--- config.mk ---
export PLATFORM = ihp-sg13g2
export DESIGN_NAME = run_ctrl_flat
export DESIGN_NICKNAME = d
export VERILOG_FILES = /design/src/rtl/run_ctrl_pkg.sv /design/src/rtl/run_ctrl_if.sv /design/src/rtl/run_ctrl.sv /design/src/flat_wrapper.sv
export SDC_FILE = /design/constraint.sdc
export NUM_CORES = 1
export LEC_CHECK = 0
export ABC_AREA = 1
export BUFFER_PORTS_ARGS = -buffer_cell sg13g2_buf_4
export CAP_MARGIN = 10
export CORE_MARGIN = 20
export CORE_UTILIZATION = 50
export DETAILED_ROUTE_END_ITERATION = 12
export PLACE_DENSITY = 0.75
export SLEW_MARGIN = 20
export SYNTH_ARGS = -nofsm -noshare
export SYNTH_HDL_FRONTEND = slang
export SYNTH_SLANG_ARGS = --single-unit
export TNS_END_PERCENT = 50
--- constraint.sdc ---
create_clock -name clk -period 1.3 [get_ports clk]
set_input_delay 0.065 -clock clk [delete_from_list [all_inputs] [get_ports clk]]
set_output_delay 0.065 -clock clk [all_outputs]
set_load 0.02 [all_outputs]
--- src/rtl/run_ctrl_pkg.sv ---
// Shared types and default parameters for the run_ctrl execution sequencer.
// Imported by the handshake interface and the sequencer itself.
package run_ctrl_pkg;

   typedef enum logic [2:0] {
      IDLE = 3'd0,
      HOST = 3'd1,
      RST  = 3'd2,
      RUN  = 3'd3,
      FIN  = 3'd4
   } run_state_t;

   localparam int unsigned RUN_CTRL_CW      = 16;
   localparam int unsigned RUN_CTRL_RST_CYC = 2;
   localparam int unsigned RUN_CTRL_MAX_CYC = 1000;

endpackage

--- src/rtl/run_ctrl_if.sv ---
// Harness/core handshake bundle around run_ctrl.
// The master side is the test harness, the slave side is the sequencer.
interface run_ctrl_if
   import run_ctrl_pkg::*;
#(
   parameter int unsigned CW = RUN_CTRL_CW
);
   logic          req;
   logic          halt;
   logic          host_req;
   logic          cpu_reset;
   logic          cpu_run;
   logic          host_gnt;
   logic          busy;
   logic          done;
   logic          timeout;
   logic [CW-1:0] cycle_cnt;

   modport master (
      output req, halt, host_req,
      input  cpu_reset, cpu_run, host_gnt, busy, done, timeout, cycle_cnt
   );

   modport slave (
      input  req, halt, host_req,
      output cpu_reset, cpu_run, host_gnt, busy, done, timeout, cycle_cnt
   );
endinterface

--- src/rtl/run_ctrl.sv ---
// Execution sequencer: holds the core in reset, runs it until Halt or the
// cycle budget expires, and hands dat_mem to the host while the core is stopped.
module run_ctrl
   import run_ctrl_pkg::*;
#(
   parameter int unsigned CW      = RUN_CTRL_CW,
   parameter int unsigned RST_CYC = RUN_CTRL_RST_CYC,
   parameter int unsigned MAX_CYC = RUN_CTRL_MAX_CYC
) (
   input  logic     clk,
   input  logic     reset,
   run_ctrl_if.slave bus
);

   localparam int unsigned RW = $clog2(RST_CYC + 1);

   run_state_t    state_r,      state_next_s;
   logic [RW-1:0] rst_cnt_r,    rst_cnt_next_s;
   logic [CW-1:0] cycle_cnt_r,  cycle_cnt_next_s;
   logic          done_r,       done_next_s;
   logic          timeout_r,    timeout_next_s;
   logic          cpu_reset_r,  cpu_reset_next_s;
   logic          cpu_run_r,    cpu_run_next_s;
   logic          busy_r,       busy_next_s;
   logic          host_gnt_r,   host_gnt_next_s;

   // Next-state and next-output decode from registered state and inputs
   always_comb begin
      state_next_s     = state_r;
      rst_cnt_next_s   = rst_cnt_r;
      cycle_cnt_next_s = cycle_cnt_r;
      done_next_s      = done_r;
      timeout_next_s   = timeout_r;
      case (state_r)
         IDLE: begin
            if (bus.host_req) begin
               state_next_s = HOST;
            end else if (bus.req) begin
               state_next_s     = RST;
               rst_cnt_next_s   = RW'(RST_CYC - 1);
               cycle_cnt_next_s = {CW{1'b0}};
               timeout_next_s   = 1'b0;
            end else begin
               state_next_s = IDLE;
            end
         end
         HOST: begin
            if (bus.host_req) begin
               state_next_s = HOST;
            end else begin
               state_next_s = IDLE;
            end
         end
         RST: begin
            if (rst_cnt_r == {RW{1'b0}}) begin
               state_next_s = RUN;
            end else begin
               rst_cnt_next_s = rst_cnt_r - {{(RW-1){1'b0}}, 1'b1};
            end
         end
         RUN: begin
            // The exiting edge is counted too, so a timeout lands on MAX_CYC exactly
            cycle_cnt_next_s = cycle_cnt_r + {{(CW-1){1'b0}}, 1'b1};
            if (bus.halt) begin
               state_next_s   = FIN;
               done_next_s    = 1'b1;
               timeout_next_s = 1'b0;
            end else if (cycle_cnt_r == CW'(MAX_CYC - 1)) begin
               state_next_s   = FIN;
               done_next_s    = 1'b1;
               timeout_next_s = 1'b1;
            end else begin
               state_next_s = RUN;
            end
         end
         FIN: begin
            if (!bus.req && !bus.host_req) begin
               state_next_s   = IDLE;
               done_next_s    = 1'b0;
               timeout_next_s = 1'b0;
            end else begin
               state_next_s = FIN;
            end
         end
         default: begin
            state_next_s = IDLE;
         end
      endcase

      cpu_reset_next_s = (state_next_s == IDLE) || (state_next_s == HOST) ||
                         (state_next_s == RST);
      cpu_run_next_s   = (state_next_s == RUN);
      busy_next_s      = (state_next_s == RST) || (state_next_s == RUN);
      // Readback grant in FIN only once FIN is established, never on the halting edge
      host_gnt_next_s  = (state_next_s == HOST) ||
                         ((state_r == FIN) && (state_next_s == FIN) && bus.host_req);
   end

   // State and output registers
   always_ff @(posedge clk or posedge reset) begin
      if (reset) begin
         state_r     <= IDLE;
         rst_cnt_r   <= {RW{1'b0}};
         cycle_cnt_r <= {CW{1'b0}};
         done_r      <= 1'b0;
         timeout_r   <= 1'b0;
         cpu_reset_r <= 1'b1;
         cpu_run_r   <= 1'b0;
         busy_r      <= 1'b0;
         host_gnt_r  <= 1'b0;
      end else begin
         state_r     <= state_next_s;
         rst_cnt_r   <= rst_cnt_next_s;
         cycle_cnt_r <= cycle_cnt_next_s;
         done_r      <= done_next_s;
         timeout_r   <= timeout_next_s;
         cpu_reset_r <= cpu_reset_next_s;
         cpu_run_r   <= cpu_run_next_s;
         busy_r      <= busy_next_s;
         host_gnt_r  <= host_gnt_next_s;
      end
   end

   assign bus.cpu_reset = cpu_reset_r;
   assign bus.cpu_run   = cpu_run_r;
   assign bus.host_gnt  = host_gnt_r;
   assign bus.busy      = busy_r;
   assign bus.done      = done_r;
   assign bus.timeout   = timeout_r;
   assign bus.cycle_cnt = cycle_cnt_r;

endmodule

--- src/flat_wrapper.sv ---
// flat-port wrapper written by rule: the top's interface ports become plain ports
module run_ctrl_flat import run_ctrl_pkg::*;
#(
   parameter int unsigned CW      = RUN_CTRL_CW,
   parameter int unsigned RST_CYC = RUN_CTRL_RST_CYC,
   parameter int unsigned MAX_CYC = RUN_CTRL_MAX_CYC
)
  (clk, reset, bus_req, bus_halt, bus_host_req, bus_cpu_reset, bus_cpu_run, bus_host_gnt, bus_busy, bus_done, bus_timeout, bus_cycle_cnt);
  run_ctrl_if #(.CW(CW)) bus_i ();
  input  logic clk;
  input  logic reset;
  input wire logic [$bits(bus_i.req)-1:0] bus_req;
  input wire logic [$bits(bus_i.halt)-1:0] bus_halt;
  input wire logic [$bits(bus_i.host_req)-1:0] bus_host_req;
  output wire logic [$bits(bus_i.cpu_reset)-1:0] bus_cpu_reset;
  output wire logic [$bits(bus_i.cpu_run)-1:0] bus_cpu_run;
  output wire logic [$bits(bus_i.host_gnt)-1:0] bus_host_gnt;
  output wire logic [$bits(bus_i.busy)-1:0] bus_busy;
  output wire logic [$bits(bus_i.done)-1:0] bus_done;
  output wire logic [$bits(bus_i.timeout)-1:0] bus_timeout;
  output wire logic [$bits(bus_i.cycle_cnt)-1:0] bus_cycle_cnt;
  assign bus_i.req = bus_req;
  assign bus_i.halt = bus_halt;
  assign bus_i.host_req = bus_host_req;
  assign bus_cpu_reset = bus_i.cpu_reset;
  assign bus_cpu_run = bus_i.cpu_run;
  assign bus_host_gnt = bus_i.host_gnt;
  assign bus_busy = bus_i.busy;
  assign bus_done = bus_i.done;
  assign bus_timeout = bus_i.timeout;
  assign bus_cycle_cnt = bus_i.cycle_cnt;
  run_ctrl #(.CW(CW), .RST_CYC(RST_CYC), .MAX_CYC(MAX_CYC)) u_core (.clk(clk), .reset(reset), .bus(bus_i));
endmodule
# After elaboration in Yosys (flattened, before gate mapping)
# Cells that the tools add are included.
[op_classes]
add_sub_neg = 2
eq_ne = 14
n_mux = 23
n_reduce_logical = 20
[op_table]
columns = ["operator", "n"]
rows = [
  ["$mux W16", 2],
  ["$pmux W16 S2", 1],
  ["$add A16 B1 Y16 const B", 1],
  ["$eq A16 B10 Y1 const B", 1],
  ["$mux W3", 5],
  ["$pmux W3 S5", 1],
  ["$eq A3 B2 Y1 const B", 4],
  ["$mux W2", 4],
  ["$mux W1", 7],
  ["$eq A3 B1 Y1 const B", 2],
  ["$eq A3 B3 Y1 const B", 2],
  ["$logic_not A3 Y1", 2],
  ["$ne A2 B2 Y1 const B", 3],
  ["$reduce_and A3 Y1", 2],
  ["$reduce_bool A2 Y1", 3],
  ["$reduce_and A5 Y1", 1],
  ["$logic_or A1 B1 Y1", 4],
  ["$pmux W2 S2", 1],
  ["$reduce_and A4 Y1", 1],
  ["$logic_and A1 B1 Y1", 3],
  ["$ne A3 B2 Y1 const B", 1],
  ["$pmux W1 S3", 1],
  ["$reduce_bool A3 Y1", 1],
  ["$logic_not A1 Y1", 2],
  ["other kinds (4)", 4],
]
[totals]
reg_bits = 27
input_bits = 5
output_inout_bits = 22
wordCells = 68

# Depth between registers and ports, before layout
# Gate-level depths: netlist of the first run.
[logic_depth]
word_depth = 8
mapped_depth = 10
depth_no_buf = 10

# Worst setup path before layout of the first run
# OpenSTA, ideal clock, no wires.
[synth_timing]
path_kind = "register to register"
from = "reg u_core.cycle_cnt_r[0], in the netlist u_core.bus.cycle_cnt[0]"
to = "reg u_core.cycle_cnt_r[14], in the netlist u_core.bus.cycle_cnt[14]"
setup_time_ns = 0.122
arrival_time_ns = 1.066
required_time_ns = 1.178
setup_slack_ns = 0.112
stages_incl_launch_ff = 8
n_path_buf = 0
period_less_slack_ns = 1.188
cell_sequence = "dfrbpq_1 -> nand2_2 -> nor3_2 -> nand4_1 -> nor3_2 -> nand3_1 -> nor3_1 -> nor2_1"
[synth_between]
elab_chain_len = 2
[synth_lines]
columns = ["item", "line", "text"]
rows = [
  ["start, declared", "run_ctrl.sv:19", "logic [CW-1:0] cycle_cnt_r, cycle_cnt_next_s;"],
  ["start signal, assigned", "run_ctrl.sv:104", "cycle_cnt_r <= {CW{1'b0}};"],
  ["start signal, assigned", "run_ctrl.sv:114", "cycle_cnt_r <= cycle_cnt_next_s;"],
  ["$add A16 B1 Y16", "run_ctrl.sv:63", "cycle_cnt_next_s = cycle_cnt_r + {{(CW-1){1'b0}}, 1'b1};"],
  ["$pmux W16 S2", "run_ctrl.sv:34", "case (state_r)"],
]
# Every way passes these cells.
# A chain may end at the register's enable or synchronous reset.

# Worst setup path after layout of the first run
[layout_timing]
from = "reg u_core.cycle_cnt_r[5], in the netlist u_core.bus.cycle_cnt[5]"
to = "reg u_core.cycle_cnt_r[14], in the netlist u_core.bus.cycle_cnt[14]"
# Same word-level chain as after synthesis.

==> results of run 1 <==
## critical path: stages (launching register included)
cell and delay [ps]:
dfrbpq_1 270, nand2_1 80, inv_1 60, nand4_1 190, nor3_2 150, nand3_1 120, buf_4 100, nor3_1 110
nor2_1 60
## metal layers
metal | wire length (um) | part of all wire, % | up-vias
Metal2 | 2540 | 52 | 561
Metal4 | 194 | 4.0 | 0
Metal1 | - | - | 646
Metal5 | 0 | 0 | -
Metal3 | 2120 | 44 | 36
## sequential cells by signal, summed over array words and instances (netlist names)
name and count:
u_core.bus.cycle_cnt 16, u_core.state_r 3, u_core.rst_cnt_r 2, u_core.bus.cpu_reset 1, u_core.bus.cpu_run 1, u_core.bus.done 1, u_core.bus.host_gnt 1, u_core.bus.timeout 1
## area by class of cell
class	count	area share (%)
clock inverter	2	0.370
sequential	26	43.3
timing repair buffer	41	16.9
multi-input combinational	110	33.0
inverter	26	4.93
clock buffer	5	1.54
## power by group through the flow
stage / clock network, W / registers [W] / logic (W)
finish: 0.000250 / 0.00155 / 0.00101
global route: 0.000293 / 0.00157 / 0.00111
CTS: 0.000256 / 0.00154 / 0.00101
detailed placement: 0 / 0.00157 / 0.00101
global placement: 0 / 0.00156 / 0.000972
floorplan: 0 / 0.00166 / 0.000454
## what timing repair did
item	in CTS	in global routing
gates resized for setup	0	2
setup endpoints to repair	2	6
hold buffers	0	0
gates cloned	0	0
setup buffers	1	2
pin swaps	2	3
## logic make-up (layout without fill, tap and decap cells)
kind of cell / Yosys count / in the layout
simple gates: 84 / 84
buf+inv: 28 / 74
flops: 26 / 26
compound gates: 25 / 25
xor+xnor: 1 / 1
## worst max path at each step
stage                                  from                  endpoint  slack (ps)  cells past startpoint
floorplan           u_core.bus.cycle_cnt[0]  u_core.bus.cycle_cnt[14]         110                      7
global placement    u_core.bus.cycle_cnt[3]  u_core.bus.cycle_cnt[15]         130                      7
detailed placement  u_core.bus.cycle_cnt[1]  u_core.bus.cycle_cnt[14]         -10                      7
CTS                 u_core.bus.cycle_cnt[1]  u_core.bus.cycle_cnt[14]          10                      8
global route        u_core.bus.cycle_cnt[1]  u_core.bus.cycle_cnt[12]         -20                      9
finish              u_core.bus.cycle_cnt[5]  u_core.bus.cycle_cnt[14]          50                      8
## through the flow
step | hold WS, ps | util [%] | power, W
global placement | 262 | 64.2 | 0.00253
finish | 81.5 | 66.3 | 0.00280
detailed placement | 263 | 64.2 | 0.00258
floorplan | 183 | - | 0.00212
global route | 65.9 | 66.3 | 0.00297
CTS | 74.3 | 65.8 | 0.00281
## cells in the final DEF (no fill, tap or decap)
cell,n
inv_2,2
nor4_1,1
buf_4,27
nand2_2,2
nand2_1,27
nand2b_1,2
o21ai_1,10
nor2_1,16
a22oi_1,2
nor3_2,3
and3_1,1
inv_1,26
a21oi_1,13
dfrbpq_2,1
dfrbpq_1,25
buf_1,12
buf_2,7
nor3_1,4
nand4_1,6
nor2b_1,7
nand3_1,15
xnor2_1,1
==> results_dict.tcl, run 1 <==
set metrics [dict create \
    run_status "completed" \
    layout-drive-gt1-share_pct 20.0 \
    metal2_usage_pct 14.3 \
    syn_area_sq_mm 0.00240 \
    fin_crit_ps 1250 \
    tritoncts "done" \
    io_buffers 26 \
    clockRootBuffer "buf_2" \
    vdd_drop_max_mv 7.91 \
    placed_area_sq_mm 0.00285 \
    clkSinkCount 26 \
    cp-start-kind "flop" \
    synth_comb_area_leader "simple AND/OR/NAND/NOR gates" \
    hold_path.class "input pin to flop" \
    setup_ws_ps 46.7 \
    p_switching_w 0.000881 \
    area_delta_synth_final_pct 22.7 \
    wl_per_cell_um 23.1 \
    ys_seq_area_share_pct 53.1 \
    drc 0 \
    grt_setup_unrepaired "true" \
    power.share.switching_pct 31.4 \
    grt_max_degree 9 \
    tns_ps 0 \
    clock_skew_ps 13.7 \
    via_per_inst 5.92 \
    place_inst 200 \
    max_slew_margin_pct 91.0 \
    dp_slack_ps -9.95 \
    grt_pass1_vias 1243 \
    period_share_pct 96.4 \
    tap_cells 0 \
    critPathCaptureType "flop" \
    die_w_um 109 \
    p_leak_nw 108 \
    cts_htree_levels 2 \
    synth-xor-area-share_pct 0.605 \
    drv_fanout 0 \
    fill_cells 237 \
    worstReg2RegStart "u_core.bus.cycle_cnt[5]" \
    drv_slew 0 \
    tightest_slew_ps 225 \
    initial_utilization_pct 54.0 \
    hold_viol_final 0 \
    internal_power_w 0.00192 \
    gr-usage-all-layers_pct 5.77 \
    powerDensity_mw_per_mm2 952 \
    ioPinCount 27 \
    synth_ff_type "dfrbpq_1" \
    cts_made_buffers 5 \
    rr_endpoint "u_core.bus.cycle_cnt[14]" \
    die_area_sq_mm 0.0119 \
    ys_warn_count 1 \
    required_ps 1410 \
    ys_types 19 \
    drtPass1Iterations 4 \
    path_max_fanout 6 \
    synth.area.top_cells "dfrbpq_1 53%, nand2_1 8.5%, nand3_1 5.7%" \
    whs_path_depth 3 \
    gp_congestion 0.503 \
    grt_overflow_total 0 \
    antenna_cells 0 \
    yosysTopAreaCell "dfrbpq_1" \
    grt.busiest_layer "Metal2" \
    fin_area_sq_mm 0.00294 \
    ys_seq_elements 26 \
    use_metal4_pct 0.159 \
    fmax_mhz 798 \
    vias 1243 \
    grt_first_pass_wirelength_mm 7.65 \
    cp.arrival_ps 1360 \
    fp.dieH_um 109 \
    synth_compound_area_share_pct 9.60 \
    rrSetupSlack_ps 50 \
    sequentialPowerShare_pct 55.2 \
    clock_power_share_pct 8.9 \
    layout.nets 215 \
    drv_cap 0 \
    use_metal3_pct 9.31 \
    syn_nets 169 \
    yosysTopAreaCellShare_pct 53.1 \
    instances_no_fill 210 \
    synth_cells 164 \
    antenna_found_initial 0 \
    setup_violations 0 \
    drt_wl_total_mm 4.85 \
    ant_nets 0 \
    hp-start "bus_host_req" \
    ff_latch_area_sq_mm 0.00128 \
    muxShareOfSynthArea_pct 0 \
    ff2ff_path_depth 8 \
    yosys.area_share.simple_pct 30.1 \
    clockBufferDepth 2 \
    synth_common_cells "28 x nand2_1, 26 x dfrbpq_1, 24 x inv_1" \
    initialDrtViolationCount 122 \
    p_comb_share_pct 35.9 \
    num_rows 17 \
    cts.reportedPaths.clkPinSlew_ps 80 \
    dp_hpwl_mm 3.89 \
    insertion_delay_ps 210 \
    yosysMostFrequentCell "nand2_1" \
    multi_input_area_sq_um 971 \
    whs_endpoint "u_core.bus.host_gnt" \
    core_area_sq_mm 0.00444 \
    path_class "flop to flop" \
    syn_area_per_cell_sq_um 14.6 \
]
Note: power is estimated with default switching activity, not from simulation.
==> inputs of run 2 (changes only) <==
ABC_AREA = not set   (was 1)
HOLD_SLACK_MARGIN = 0.05   (was not set)
PLACE_DENSITY = 0.74   (was 0.75)
clock period = 1.5 ns   (was 1.3 ns; I/O delays follow)
==> run 2 against run 1 <==
Effect of this change:
- sequential power decreased by 21%
- clock power increased by 11%
- fmax decreased by 1.7%
- synthesized cell count decreased by 6.1%
- combinational power decreased by 48%
- clock-buffer cell count unchanged
- global-route usage decreased by 0.39 points
- sequential share of layout area decreased by 1.4 points
- critical endpoint is now u_core.bus.cycle_cnt[15]
- largest cell class unchanged
==> results_dict.tcl, run 2 <==
set metrics [dict create \
    yosysTopAreaCell "dfrbpq_1" \
    grt_pass1_vias 1178 \
    antenna_cells 0 \
    tns_ps 0 \
    max_slew_margin_pct 86.9 \
    initial_utilization_pct 53.4 \
    cp.arrival_ps 1350 \
    p_leak_nw 129 \
    ys_seq_area_share_pct 49.0 \
    die_w_um 112 \
    clockRootBuffer "buf_4" \
    hold_viol_final 0 \
    num_rows 18 \
    whs_ps 123 \
    fp.dieH_um 112 \
    postCtsSetupRepairBufs 0 \
    clkSinkCount 26 \
    hold_path.class "input pin to flop" \
    run_status "completed" \
    cts_made_buffers 5 \
    drc 0 \
    wl_per_cell_um 24.1 \
    die_area_sq_mm 0.0126 \
    tap_cells 0 \
    cts.reportedPaths.clkPinSlew_ps 50 \
    cp-start-kind "flop" \
    clock_skew_ps 6.07 \
    clockBufferDepth 2 \
    total_power_w 0.00202 \
    tritoncts "done" \
    synth.area.top_cells "dfrbpq_1 49%, mux2_1 9.1%, nor2_1 5.0%" \
    ys_warn_count 1 \
    setup_violations 0 \
    drv_slew 0 \
    syn_area_per_cell_sq_um 16.9 \
    initialDrtViolationCount 32 \
    required_ps 1580 \
    cts_htree_levels 2 \
    ant_nets 0 \
    antenna_found_initial 0 \
    drt_wl_total_mm 4.60 \
    dp_hpwl_mm 3.64 \
    period_share_pct 85.0 \
    grt_setup_unrepaired "false" \
    critPathCaptureType "flop" \
    gp_congestion 0.502 \
    insertion_delay_ps 200 \
    area_delta_synth_final_pct 17.0 \
    path_class "flop to flop" \
    layout-drive-gt1-share_pct 19.4 \
    cts-hold-fix-buffers 0 \
    path_max_fanout 7 \
    place_inst 183 \
    drtPass1Iterations 4 \
    syn_nets 159 \
    drv_cap 0 \
    tightest_slew_ps 328 \
    grt_max_degree 9 \
    final_cell_mix "31 x buf_4, 26 x dfrbpq_1, 18 x nor2_1, 18 x inv_1, 14 x o21ai_1" \
    yosysTopAreaCellShare_pct 49.0 \
    synth_common_cells "26 x dfrbpq_1, 18 x nor2_1, 16 x inv_1" \
    vdd_drop_max_mv 4.67 \
    syn_area_sq_mm 0.00260 \
    yosysMostFrequentCell "dfrbpq_1" \
    ys_types 26 \
    grt_overflow_total 0 \
    final_common_cell "buf_4" \
    fmax_mhz 784 \
    ctsResizeCount 0 \
    powerDensity_mw_per_mm2 665 \
    largest_reg_flops 16 \
    fill_cells 264 \
    grt_first_pass_wirelength_mm 7.32 \
    core_area_sq_mm 0.00487 \
    ioPinCount 27 \
    ys_seq_elements 26 \
    instances_no_fill 191 \
    layout.nets 196 \
    vias 1148 \
    gr-usage-all-layers_pct 5.38 \
    io_buffers 26 \
    fin_crit_ps 1270 \
    synth_cells 154 \
    synth_ff_type "dfrbpq_1" \
    via_per_inst 6.01 \
    drv_fanout 0 \
]
[run 2: cell count changes after synthesis, sizes merged, moves of 3 or more]
cell   before  now
inv        26   16
nand3      15   12
a21oi      13    3
nor4        1    7
mux2        0   13
buf         2    7
o21ai      10   14
and2        0    5
nand2      29    7
nor3        7    4
nor2b       7    3
[run 2: per-layer routing]
layer | vias up | routed length (um) | track usage, %
Metal2 | 507 | 2510 | 14.4
Metal4 | 0 | 36 | 0
Metal3 | 10 | 2050 | 8.00
Metal5 | - | 0 | 0
Metal1 | 631 | - | -
[run 2: worst max-delay path: stages (launching register included)]
cell,delay [ps]
dfrbpq_1,250
nand3_1,310
nor4_2,250
nand4_1,180
mux2_1,160
[run 2: report_power, final]
group | switching, W | total [W] | internal [W]
registers | 0.0000904 | 0.00122 | 0.00113
clock network | 0.000150 | 0.000277 | 0.000127
logic | 0.000292 | 0.000524 | 0.000232
[run 2: cell families after synthesis]
logic type      count (synthesis)  share of synthesized area, %
flops                          26                          49.0
xor+xnor                        2                          1.12
compound gates                 21                          8.03
simple gates                   69                          25.1
buf+inv                        23                          7.68
mux                            13                          9.07
[run 2: cell type report]
cell class | count | area, sq um | area share [%]
flip-flops and latches | 26 | 1270 | 41.9
clock buffers | 5 | 72.6 | 2.39
repair buffers | 37 | 470 | 15.5
multi-input cells | 105 | 1130 | 37.1
inverters | 16 | 87.1 | 2.86
clock inverters | 2 | 10.9 | 0.358
[run 2: per-stage QoR]
stage                     util [%]  area (sq um)  setup slack (ps)
after floorplan                  -          2600               374
after CTS                     62.2          3020               226
after global placement        60.4          2940               290
after detailed placement      60.4          2940               257
after global routing          62.5          3040               107
final                         62.5          3040               225
[run 2: worst paths after layout]
path                                         start  depth (start not counted)  slack (ps)                       end
setup / recovery           u_core.bus.cycle_cnt[0]                          4         230  u_core.bus.cycle_cnt[15]
hold / removal                        bus_host_req                          3         120        u_core.bus.timeout
setup reg to reg           u_core.bus.cycle_cnt[0]                          4         230  u_core.bus.cycle_cnt[15]
hold reg to reg                    u_core.bus.done                          2         300           u_core.bus.done
max in group asynchronous                    reset                          4         900  u_core.bus.cycle_cnt[10]
min in group asynchronous                    reset                          2         220         u_core.state_r[1]
==> inputs of run 3 (changes only) <==
PLACE_DENSITY = 0.77   (was 0.74)
clock period = 1.1 ns   (was 1.5 ns; I/O delays follow)
==> run 3 against run 2 <==
Effect of this change:
- sequential cell count stayed put
- cell count is 7.9% higher
- non-clock buffer count is 15 higher
- sequential power is 31% higher
- via count is 5.5% higher
- highest routed layer unchanged
==> results_dict.tcl, run 3 (synthesis gave the netlist of run 2 again) <==
set metrics [dict create \
    cp.arrival_ps 1130 \
    clkSinkCount 26 \
    post-route-util_pct 65.0 \
    p_comb_share_pct 29.2 \
    drv_cap 0 \
    wl_per_cell_um 22.8 \
    required_ps 1150 \
    clockBufferDepth 2 \
    rrSetupSlack_ps 20 \
    antenna_found_initial 0 \
    endpoint "u_core.bus.timeout" \
    num_rows 18 \
    cts.reportedPaths.clkPinSlew_ps 50 \
    power.share.switching_pct 26.2 \
    hold_viol_final 0 \
    vias 1211 \
    grt_overflow_total 0 \
    powerDensity_mw_per_mm2 886 \
    drtPass1Iterations 4 \
    initialDrtViolationCount 42 \
    die_w_um 112 \
    fmax_mhz 925 \
    layout.nets 211 \
    ff_latch_area_sq_mm 0.00127 \
    gr-usage-all-layers_pct 5.53 \
    multi_input_area_sq_mm 0.00113 \
    internal_power_w 0.00207 \
    via_per_inst 5.88 \
    final_common_cell "buf_4" \
    drc 0 \
    drv_fanout 0 \
    worstReg2RegStart "u_core.bus.cycle_cnt[6]" \
    layout-drive-gt1-share_pct 19.4 \
    insertion_delay_ps 200 \
    drt_wl_total_mm 4.70 \
    antenna_cells 0 \
    final_cell_mix "32 x buf_4, 26 x dfrbpq_1, 22 x buf_1" \
    clockRootBuffer "buf_4" \
    grt_first_pass_wirelength_mm 7.66 \
    largest_reg_flops 16 \
    p_switching_w 0.000735 \
    instances_no_fill 206 \
    ant_nets 0 \
    period_share_pct 98.3 \
    sequentialPowerShare_pct 57.3 \
    total_power_w 0.00280 \
    tightest_slew_ps 236 \
    ff2ff_path_depth 6 \
    setup_ws_ps 18.9 \
    fill_cells 258 \
    rr_endpoint "u_core.bus.timeout" \
    clock_power_share_pct 13.6 \
    dp_slack_ps 36.1 \
    dp_hpwl_mm 3.75 \
    drv_slew 0 \
    initial_utilization_pct 53.4 \
    path_max_fanout 3 \
    area_delta_synth_final_pct 21.6 \
    critPathCaptureType "flop" \
    io_buffers 26 \
    setup_violations 0 \
    gp_congestion 0.513 \
    hold_path.class "input pin to flop" \
    run_status "completed" \
    core_area_sq_mm 0.00487 \
    cp-start-kind "flop" \
    cts_made_buffers 5 \
    max_slew_margin_pct 90.6 \
    place_inst 195 \
    p_leak_nw 122 \
    fp.dieH_um 112 \
    die_area_sq_mm 0.0126 \
    tritoncts "done" \
    cts_htree_levels 2 \
    grt_setup_unrepaired "true" \
    tap_cells 0 \
    grt_pass1_vias 1243 \
    ioPinCount 27 \
    grt_max_degree 9 \
    vdd_drop_max_mv 7.64 \
    fin_crit_ps 1080 \
    clock_skew_ps 8.64 \
    startpoint "u_core.bus.cycle_cnt[6]" \
    path_class "flop to flop" \
]
run 3: cell count changes in the layout (fill, tap and decap cells not counted), sizes merged:
cell  change
buf      +15
run 3: worst min-delay path by stage:
stage	slack, ps	to	from	depth (start not counted)
floorplan	140	u_core.bus.timeout	bus_halt	1
global placement	240	u_core.bus.timeout	bus_halt	2
detailed placement	240	u_core.bus.timeout	bus_halt	2
CTS	100	u_core.bus.timeout	bus_host_req	3
global route	100	u_core.bus.host_gnt	bus_host_req	3
finish	110	u_core.bus.host_gnt	bus_host_req	3
run 3: final cells by class:
class / count / share of cell area, %
sequential: 26 / 40.3
timing repair buffer: 52 / 18.5
clock buffer: 5 / 2.29
multi-input combinational: 105 / 35.8
clock inverter: 2 / 0.344
inverter: 16 / 2.75
run 3: repair_timing:
action                                 4_1_cts  5_1_grt
hold buffers                                 1        0
setup buffers                                0        3
setup endpoints to repair                    0        7
gates resized for setup                      0        2
endpoints found under the hold margin        1        0
run 3: power groups by stage:
| stage | sequential, W | clock [W] | combinational, W |
|---|---|---|---|
| 6_report | 0.00160 | 0.000380 | 0.000818 |
| 5_1_grt | 0.00162 | 0.000419 | 0.000900 |
| 4_1_cts | 0.00161 | 0.000385 | 0.000822 |
| 2_1_floorplan | 0.00171 | 0 | 0.000457 |
| 3_3_place_gp | 0.00162 | 0 | 0.000799 |
| 3_5_place_dp | 0.00162 | 0 | 0.000819 |
run 3: metrics by stage:
stage	instance area [sq um]	hold WS (ps)	setup TNS, ps
after floorplan	2600	141	-10.6
after global placement	3030	236	0
after detailed placement	3030	237	0
after CTS	3130	99.9	0
after global routing	3160	103	-123
final	3160	108	0
run 3: worst max-delay path, cell delays in order, from the launching register on:
cell      delay, ps
dfrbpq_1        190
nand4_1         120
buf_2           120
nor4_2          180
buf_1           110
nand3b_1         80
a221oi_1        130
run 3: layer usage:
layer   GRT usage, %  share of wire, %  vias to the layer above  wire length, um
Metal3          8.08                43                       12             2000
Metal4             0               1.6                        0               73
Metal1             -                 -                      657                -
Metal2          14.9                56                      542             2620
Metal5             0                 0                        -                0
